==> src/rtl/sub_seq_pkg.sv <==
// rtl/sub_seq_pkg.sv - shared types and sizing helpers for the serial subtract sequencer
package sub_seq_pkg;

    typedef enum logic [1:0] {
        IDLE = 2'd0,
        RUN  = 2'd1,
        DONE = 2'd2
    } state_e;

    localparam int SLICE_W = 2;

    // Step counter width: ceil(log2(N)) with a floor of one bit.
    function automatic int cnt_width(input int width);
        int n;
        n = width / SLICE_W;
        return (n <= 2) ? 1 : $clog2(n);
    endfunction

endpackage

==> src/rtl/sub2_slice.sv <==
// rtl/sub2_slice.sv - combinational 2-bit borrow-ripple subtractor slice
module sub2_slice (
    input  logic [1:0] x,
    input  logic [1:0] y,
    input  logic       bin,
    output logic [1:0] d,
    output logic       bout
);

    logic b_mid;

    always_comb begin
        d[0]  = x[0] ^ y[0] ^ bin;
        b_mid = (~x[0] & y[0]) | (~x[0] & bin) | (y[0] & bin);
        d[1]  = x[1] ^ y[1] ^ b_mid;
        bout  = (~x[1] & y[1]) | (~x[1] & b_mid) | (y[1] & b_mid);
    end

endmodule

==> src/rtl/serial_subtract_sequencer.sv <==
// rtl/serial_subtract_sequencer.sv - two-bits-per-clock subtractor sequencer; optional SUB_SIGNED_OVF_EN adds ovf
module serial_subtract_sequencer
    import sub_seq_pkg::*;
#(
    parameter int WIDTH = 8
) (
    input  logic             clk,
    input  logic             rst_n,
    input  logic             start,
    input  logic [WIDTH-1:0] a,
    input  logic [WIDTH-1:0] b,
    input  logic             b_in,
    output logic             busy,
    output logic             done,
    output logic [WIDTH-1:0] diff,
    output logic             borrow_out
`ifdef SUB_SIGNED_OVF_EN
    ,
    output logic             ovf
`endif
);

    localparam int N     = WIDTH / SLICE_W;
    localparam int CNT_W = cnt_width(WIDTH);

    state_e             state_q, state_d;
    logic [WIDTH-1:0]   a_sh_q, a_sh_d;
    logic [WIDTH-1:0]   b_sh_q, b_sh_d;
    logic               borrow_q, borrow_d;
    logic [CNT_W-1:0]   cnt_q, cnt_d;
    logic [WIDTH-1:0]   part_q, part_d;
    logic [WIDTH-1:0]   diff_q, diff_d;
    logic               bout_q, bout_d;
`ifdef SUB_SIGNED_OVF_EN
    logic               a_msb_q, a_msb_d;
    logic               b_msb_q, b_msb_d;
    logic               ovf_q, ovf_d;
`endif

    logic [1:0]         s_d;
    logic               s_bout;
    logic [WIDTH-1:0]   part_shift;

    sub2_slice u_slice (
        .x    (a_sh_q[1:0]),
        .y    (b_sh_q[1:0]),
        .bin  (borrow_q),
        .d    (s_d),
        .bout (s_bout)
    );

    // New slice bits enter at the MSB so the LSB slice ends up at bit 0 after N steps.
    assign part_shift = WIDTH'({s_d, part_q} >> SLICE_W);

    always_comb begin
        state_d  = state_q;
        a_sh_d   = a_sh_q;
        b_sh_d   = b_sh_q;
        borrow_d = borrow_q;
        cnt_d    = cnt_q;
        part_d   = part_q;
        diff_d   = diff_q;
        bout_d   = bout_q;
`ifdef SUB_SIGNED_OVF_EN
        a_msb_d  = a_msb_q;
        b_msb_d  = b_msb_q;
        ovf_d    = ovf_q;
`endif
        case (state_q)
            IDLE: begin
                if (start) begin
                    state_d  = RUN;
                    a_sh_d   = a;
                    b_sh_d   = b;
                    borrow_d = b_in;
                    cnt_d    = '0;
                    part_d   = '0;
`ifdef SUB_SIGNED_OVF_EN
                    a_msb_d  = a[WIDTH-1];
                    b_msb_d  = b[WIDTH-1];
`endif
                end
            end
            RUN: begin
                a_sh_d   = a_sh_q >> SLICE_W;
                b_sh_d   = b_sh_q >> SLICE_W;
                borrow_d = s_bout;
                part_d   = part_shift;
                if (cnt_q == CNT_W'(N - 1)) begin
                    state_d = DONE;
                    diff_d  = part_shift;
                    bout_d  = s_bout;
`ifdef SUB_SIGNED_OVF_EN
                    ovf_d   = (a_msb_q != b_msb_q) && (part_shift[WIDTH-1] != a_msb_q);
`endif
                end else begin
                    cnt_d = cnt_q + CNT_W'(1);
                end
            end
            DONE: state_d = IDLE;
            default: state_d = IDLE;
        endcase
    end

    always_ff @(posedge clk) begin
        if (!rst_n) begin
            state_q  <= IDLE;
            a_sh_q   <= '0;
            b_sh_q   <= '0;
            borrow_q <= 1'b0;
            cnt_q    <= '0;
            part_q   <= '0;
            diff_q   <= '0;
            bout_q   <= 1'b0;
`ifdef SUB_SIGNED_OVF_EN
            a_msb_q  <= 1'b0;
            b_msb_q  <= 1'b0;
            ovf_q    <= 1'b0;
`endif
        end else begin
            state_q  <= state_d;
            a_sh_q   <= a_sh_d;
            b_sh_q   <= b_sh_d;
            borrow_q <= borrow_d;
            cnt_q    <= cnt_d;
            part_q   <= part_d;
            diff_q   <= diff_d;
            bout_q   <= bout_d;
`ifdef SUB_SIGNED_OVF_EN
            a_msb_q  <= a_msb_d;
            b_msb_q  <= b_msb_d;
            ovf_q    <= ovf_d;
`endif
        end
    end

    assign busy       = (state_q == RUN);
    assign done       = (state_q == DONE);
    assign diff       = diff_q;
    assign borrow_out = bout_q;
`ifdef SUB_SIGNED_OVF_EN
    assign ovf        = ovf_q;
`endif

endmodule

==> config.mk <==
export PLATFORM = asap7
export DESIGN_NAME = serial_subtract_sequencer
export DESIGN_NICKNAME = d
export VERILOG_FILES = /design/src/rtl/sub_seq_pkg.sv /design/src/rtl/sub2_slice.sv /design/src/rtl/serial_subtract_sequencer.sv
export SDC_FILE = /design/constraint.sdc
export NUM_CORES = 1
export LEC_CHECK = 0
export BUFFER_PORTS_ARGS = -buffer_cell BUFx2_ASAP7_75t_R
export CAP_MARGIN = 10
export CORE_MARGIN = 1.5
export CORE_UTILIZATION = 62
export CORNER = TC
export CTS_BUF_LIST = BUFx4_ASAP7_75t_R BUFx8_ASAP7_75t_R
export CTS_CLUSTER_SIZE = 25
export DETAILED_ROUTE_END_ITERATION = 6
export PLACE_DENSITY = 0.95
export SLEW_MARGIN = 20
export SYNTH_ARGS = -nofsm -noshare
export SYNTH_HDL_FRONTEND = slang
export SYNTH_HIERARCHICAL = 1
export SYNTH_MINIMUM_KEEP_SIZE = 0
export SYNTH_SLANG_ARGS = --single-unit
==> constraint.sdc <==
# times in ps, capacitances in fF
create_clock -name clk -period 415 [get_ports clk]
set_input_delay 41.5 -clock clk [delete_from_list [all_inputs] [get_ports clk]]
set_output_delay 41.5 -clock clk [all_outputs]
set_load 1 [all_outputs]
==> metrics.log <==
[metrics] outcome: finished clean
[metrics] worst vdd rail ir drop: 2.42 mV
[metrics] Core ar.: 36.9 sq um
[metrics] Setup crit end kind: primary output
[metrics] Worst path depth: 3
[metrics] Max Transition Viols Final: 0
[metrics] cell types with the largest area share after synthesis: DFFHQNx1_ASAP7_75t_R 43%, AND2x2_ASAP7_75t_R 8.6%, OA211x2_ASAP7_75t_R 8.1%
[metrics] Syn Area/Cell: 0.132 sq um
[metrics] depth of the most critical reg-to-reg path: 4
[metrics] critical path data arrival time: 289 ps
[metrics] count of different cell masters after synthesis: 24
[metrics] TritonCTS Sinks: 36
[metrics] Hold/Removal Path Class: in -> reg
[metrics] effective utilization at floorplan: 66.0%
[metrics] worst path setup slack after routing: 84.5 ps
[metrics] Vias per Instance: 6.26
[metrics] total inserted antenna cells: 0
[metrics] number of vias after detailed routing: 1589
[metrics] wire length on M2: 158 um
[metrics] setup violators final: 0
[metrics] vias in the first global route: 1460
[metrics] most common cell in the synthesized netlist: DFFHQNx1_ASAP7_75t_R
[metrics] std cell rows: 22
[metrics] Max-cap violations: 0
[metrics] worst-case clock skew: 3.31 ps
[metrics] kind of launch point of the worst setup path: flop
[metrics] Post-synth top flop: DFFHQNx1_ASAP7_75t_R
[metrics] Post-CTS Hold Fix Bufs: 0
[metrics] type of the setup path with the least slack: reg -> out
[metrics] Antenna Violating Nets Remaining: 0
[metrics] buffering stage count on the worst path with inverters included: 2
[metrics] post-route fraction of the period consumed by the critical path: 79.6%
[metrics] unrepaired setup endpoints after global routing: no
[metrics] DR WL/cell: 1.60 um
[metrics] Final TNS setup: 0 ps
[metrics] clock latency at the later pin of the worst-skew pair: 56 ps
[metrics] gpl congestion: 0.518
[metrics] fmax: 3030 MHz
[metrics] Final Hold Violating Endpoints: 0
[metrics] Detail Route M3 WL: 190 um
[metrics] static leakage: 0.0237 uW
[metrics] floorplan die width: 9.26 um
[metrics] Power per Cell Area: 7840 nW/um^2
[metrics] count of H-tree levels built during CTS: 2
[metrics] worst slew margin relative to its limit: 51.3%
[metrics] synthesis warning total: 33
[metrics] global-route wire length before repair: 656 um
[metrics] CP cell instances: NAND2x2, INVx2, BUFx2
[metrics] minimum clock period: 331 ps
[metrics] GRT Overall Usage: 5.93%
[metrics] placed wire-length estimate after detailed placement: 300 um
[metrics] top post-synthesis cells by count: 36 x DFFHQNx1_ASAP7_75t_R, 24 x AND2x2_ASAP7_75t_R, 24 x INVx1_ASAP7_75t_R, 17 x OA211x2_ASAP7_75t_R, 16 x NAND2x1_ASAP7_75t_R
[metrics] Num CTS Buffers: 5
[metrics] highest metal used: M5
[metrics] cell type with the highest aggregate area in the netlist: DFFHQNx1_ASAP7_75t_R
[metrics] Worst R2R Setup Slack: 147 ps
[metrics] FF+latch count, synth: 36
[metrics] number of I/O port buffers: 30
[metrics] number of design rule violations left after detail routing: 0
[metrics] maximum buffer depth of the clock tree: 2
[metrics] worst setup timing slack at the placement stage: 149 ps
[metrics] top-level I/O count: 31
[metrics] post-synth top area share: 43.1%
[metrics] synthesis-to-finish area growth: 11.9%
[metrics] fraction of synthesis flops using an asynchronous set or reset pin: 0%
[metrics] transition time at the pin with the least slew margin: 156 ps
[metrics] routed wire length: 407 um
[metrics] crit path max-delay cell type: DFFHQNx1_ASAP7_75t_R
[metrics] maximum fanout along the worst path: 25
[metrics] delay-heaviest family, CP: flip-flops
[metrics] worst hold slack across all endpoints: 21.3 ps
[metrics] root buffer cell: BUFx4_ASAP7_75t_R
[metrics] clock tree from TritonCTS: built
[metrics] share of post-route cells with drive strength above 1: 48.1%
[metrics] area of the die: 85.8 sq um
[metrics] TritonRoute pass-1 iters: 2
[metrics] wire length on M4: 37 um
[metrics] sequential fraction of the synthesis area: 43.1%
[metrics] remaining global-route overflow: 0
[metrics] Post-CTS Repair Setup Buffers: 0
[metrics] peak per-stage delay on the critical path: 88 ps
[metrics] synthesized instance count: 185
[metrics] synthesized cell area: 24.3 sq um
[metrics] 1st-iter DRT viols: 28
[metrics] Net Count, Synth: 207
[metrics] number of cells upsized or downsized after cts: 0
[metrics] Die H: 9.26 um
[metrics] Clock Pin Slew Worst Setup and Hold Paths: 22 ps
[metrics] worst hold path stage count: 3
[metrics] number of nets at the end of the flow: 231
[metrics] largest net degree at the start of global routing: 37
[metrics] data required time of the worst path: 374 ps
worst paths after layout:
kind | startpoint | to
worst max-delay path | state_q[1] | busy
worst min-delay path | a[6] | a_sh_q[6]
worst max register to register | state_q[1] | b_sh_q[5]
worst min register to register | part_q[6] | part_q[4]
flip-flops by register name, indices dropped and copies added (netlist names):
| name | cells |
|---|---|
| borrow_q | 1 |
| state_q | 2 |
| cnt_q | 2 |
| a_sh_q | 8 |
| part_q | 6 |
| b_sh_q | 8 |
| diff | 8 |
| borrow_out | 1 |
final cells by class:
type	count	area [sq um]
fillers	194	9.67
repair buffers	30	2.19
well taps	44	1.28
multi-input cells	105	10.9
clock inverters	2	0.117
inverters	31	1.55
clock buffers	6	0.685
flip-flops and latches	36	10.5
power breakdown:
group	switching [uW]	internal, uW
Combinational	18.0	17.7
Clock	34.1	31.0
Sequential	3.58	109
cell usage in the layout, fill, tap and decap left out:
cell type	instances
AND2x2_ASAP7_75t_R	24
AND3x1_ASAP7_75t_R	3
AND3x2_ASAP7_75t_R	1
AND4x1_ASAP7_75t_R	1
AO21x1_ASAP7_75t_R	7
AO22x1_ASAP7_75t_R	4
AO32x1_ASAP7_75t_R	2
BUFx2_ASAP7_75t_R	30
BUFx4_ASAP7_75t_R	5
BUFx8_ASAP7_75t_R	1
DFFHQNx1_ASAP7_75t_R	36
FAx1_ASAP7_75t_R	2
INVx1_ASAP7_75t_R	24
INVx2_ASAP7_75t_R	3
INVx3_ASAP7_75t_R	6
NAND2x1_ASAP7_75t_R	16
NAND2x2_ASAP7_75t_R	1
OA211x2_ASAP7_75t_R	17
OA21x2_ASAP7_75t_R	13
OAI21x1_ASAP7_75t_R	8
OAI22x1_ASAP7_75t_R	4
OR3x1_ASAP7_75t_R	1
OR4x1_ASAP7_75t_R	1
routing by layer:
metal,vias up,global-route usage (%)
M7,-,0
M6,0,0
M5,0,2.92
M4,21,3.05
M3,73,11.3
M2,847,11.8
M1,648,-
kinds of logic after synthesis:
| kind of cell | Yosys count | synth area share (%) |
|---|---|---|
| AOI/OAI and AO/OA | 55 | 25.5 |
| adders and majority gates | 2 | 1.68 |
| buffers and inverters | 44 | 12.0 |
| DFF | 36 | 43.1 |
| and+or+nand+nor | 48 | 17.7 |
tightest hold or removal path, stage by stage:
cell                delay [ps]
BUFx2_ASAP7_75t_R           15
AO22x1_ASAP7_75t_R          18
AND2x2_ASAP7_75t_R          18
metrics by stage:
step	std cells	util [%]	power, uW	instance area, sq um
floorplan	185	-	148	24.3
global placement	246	71.6	151	26.4
detailed placement	246	71.6	152	26.4
CTS	254	73.8	214	27.2
global route	254	73.8	218	27.2
finish	254	73.8	213	27.2
Note: power is estimated with default switching activity, not from simulation.
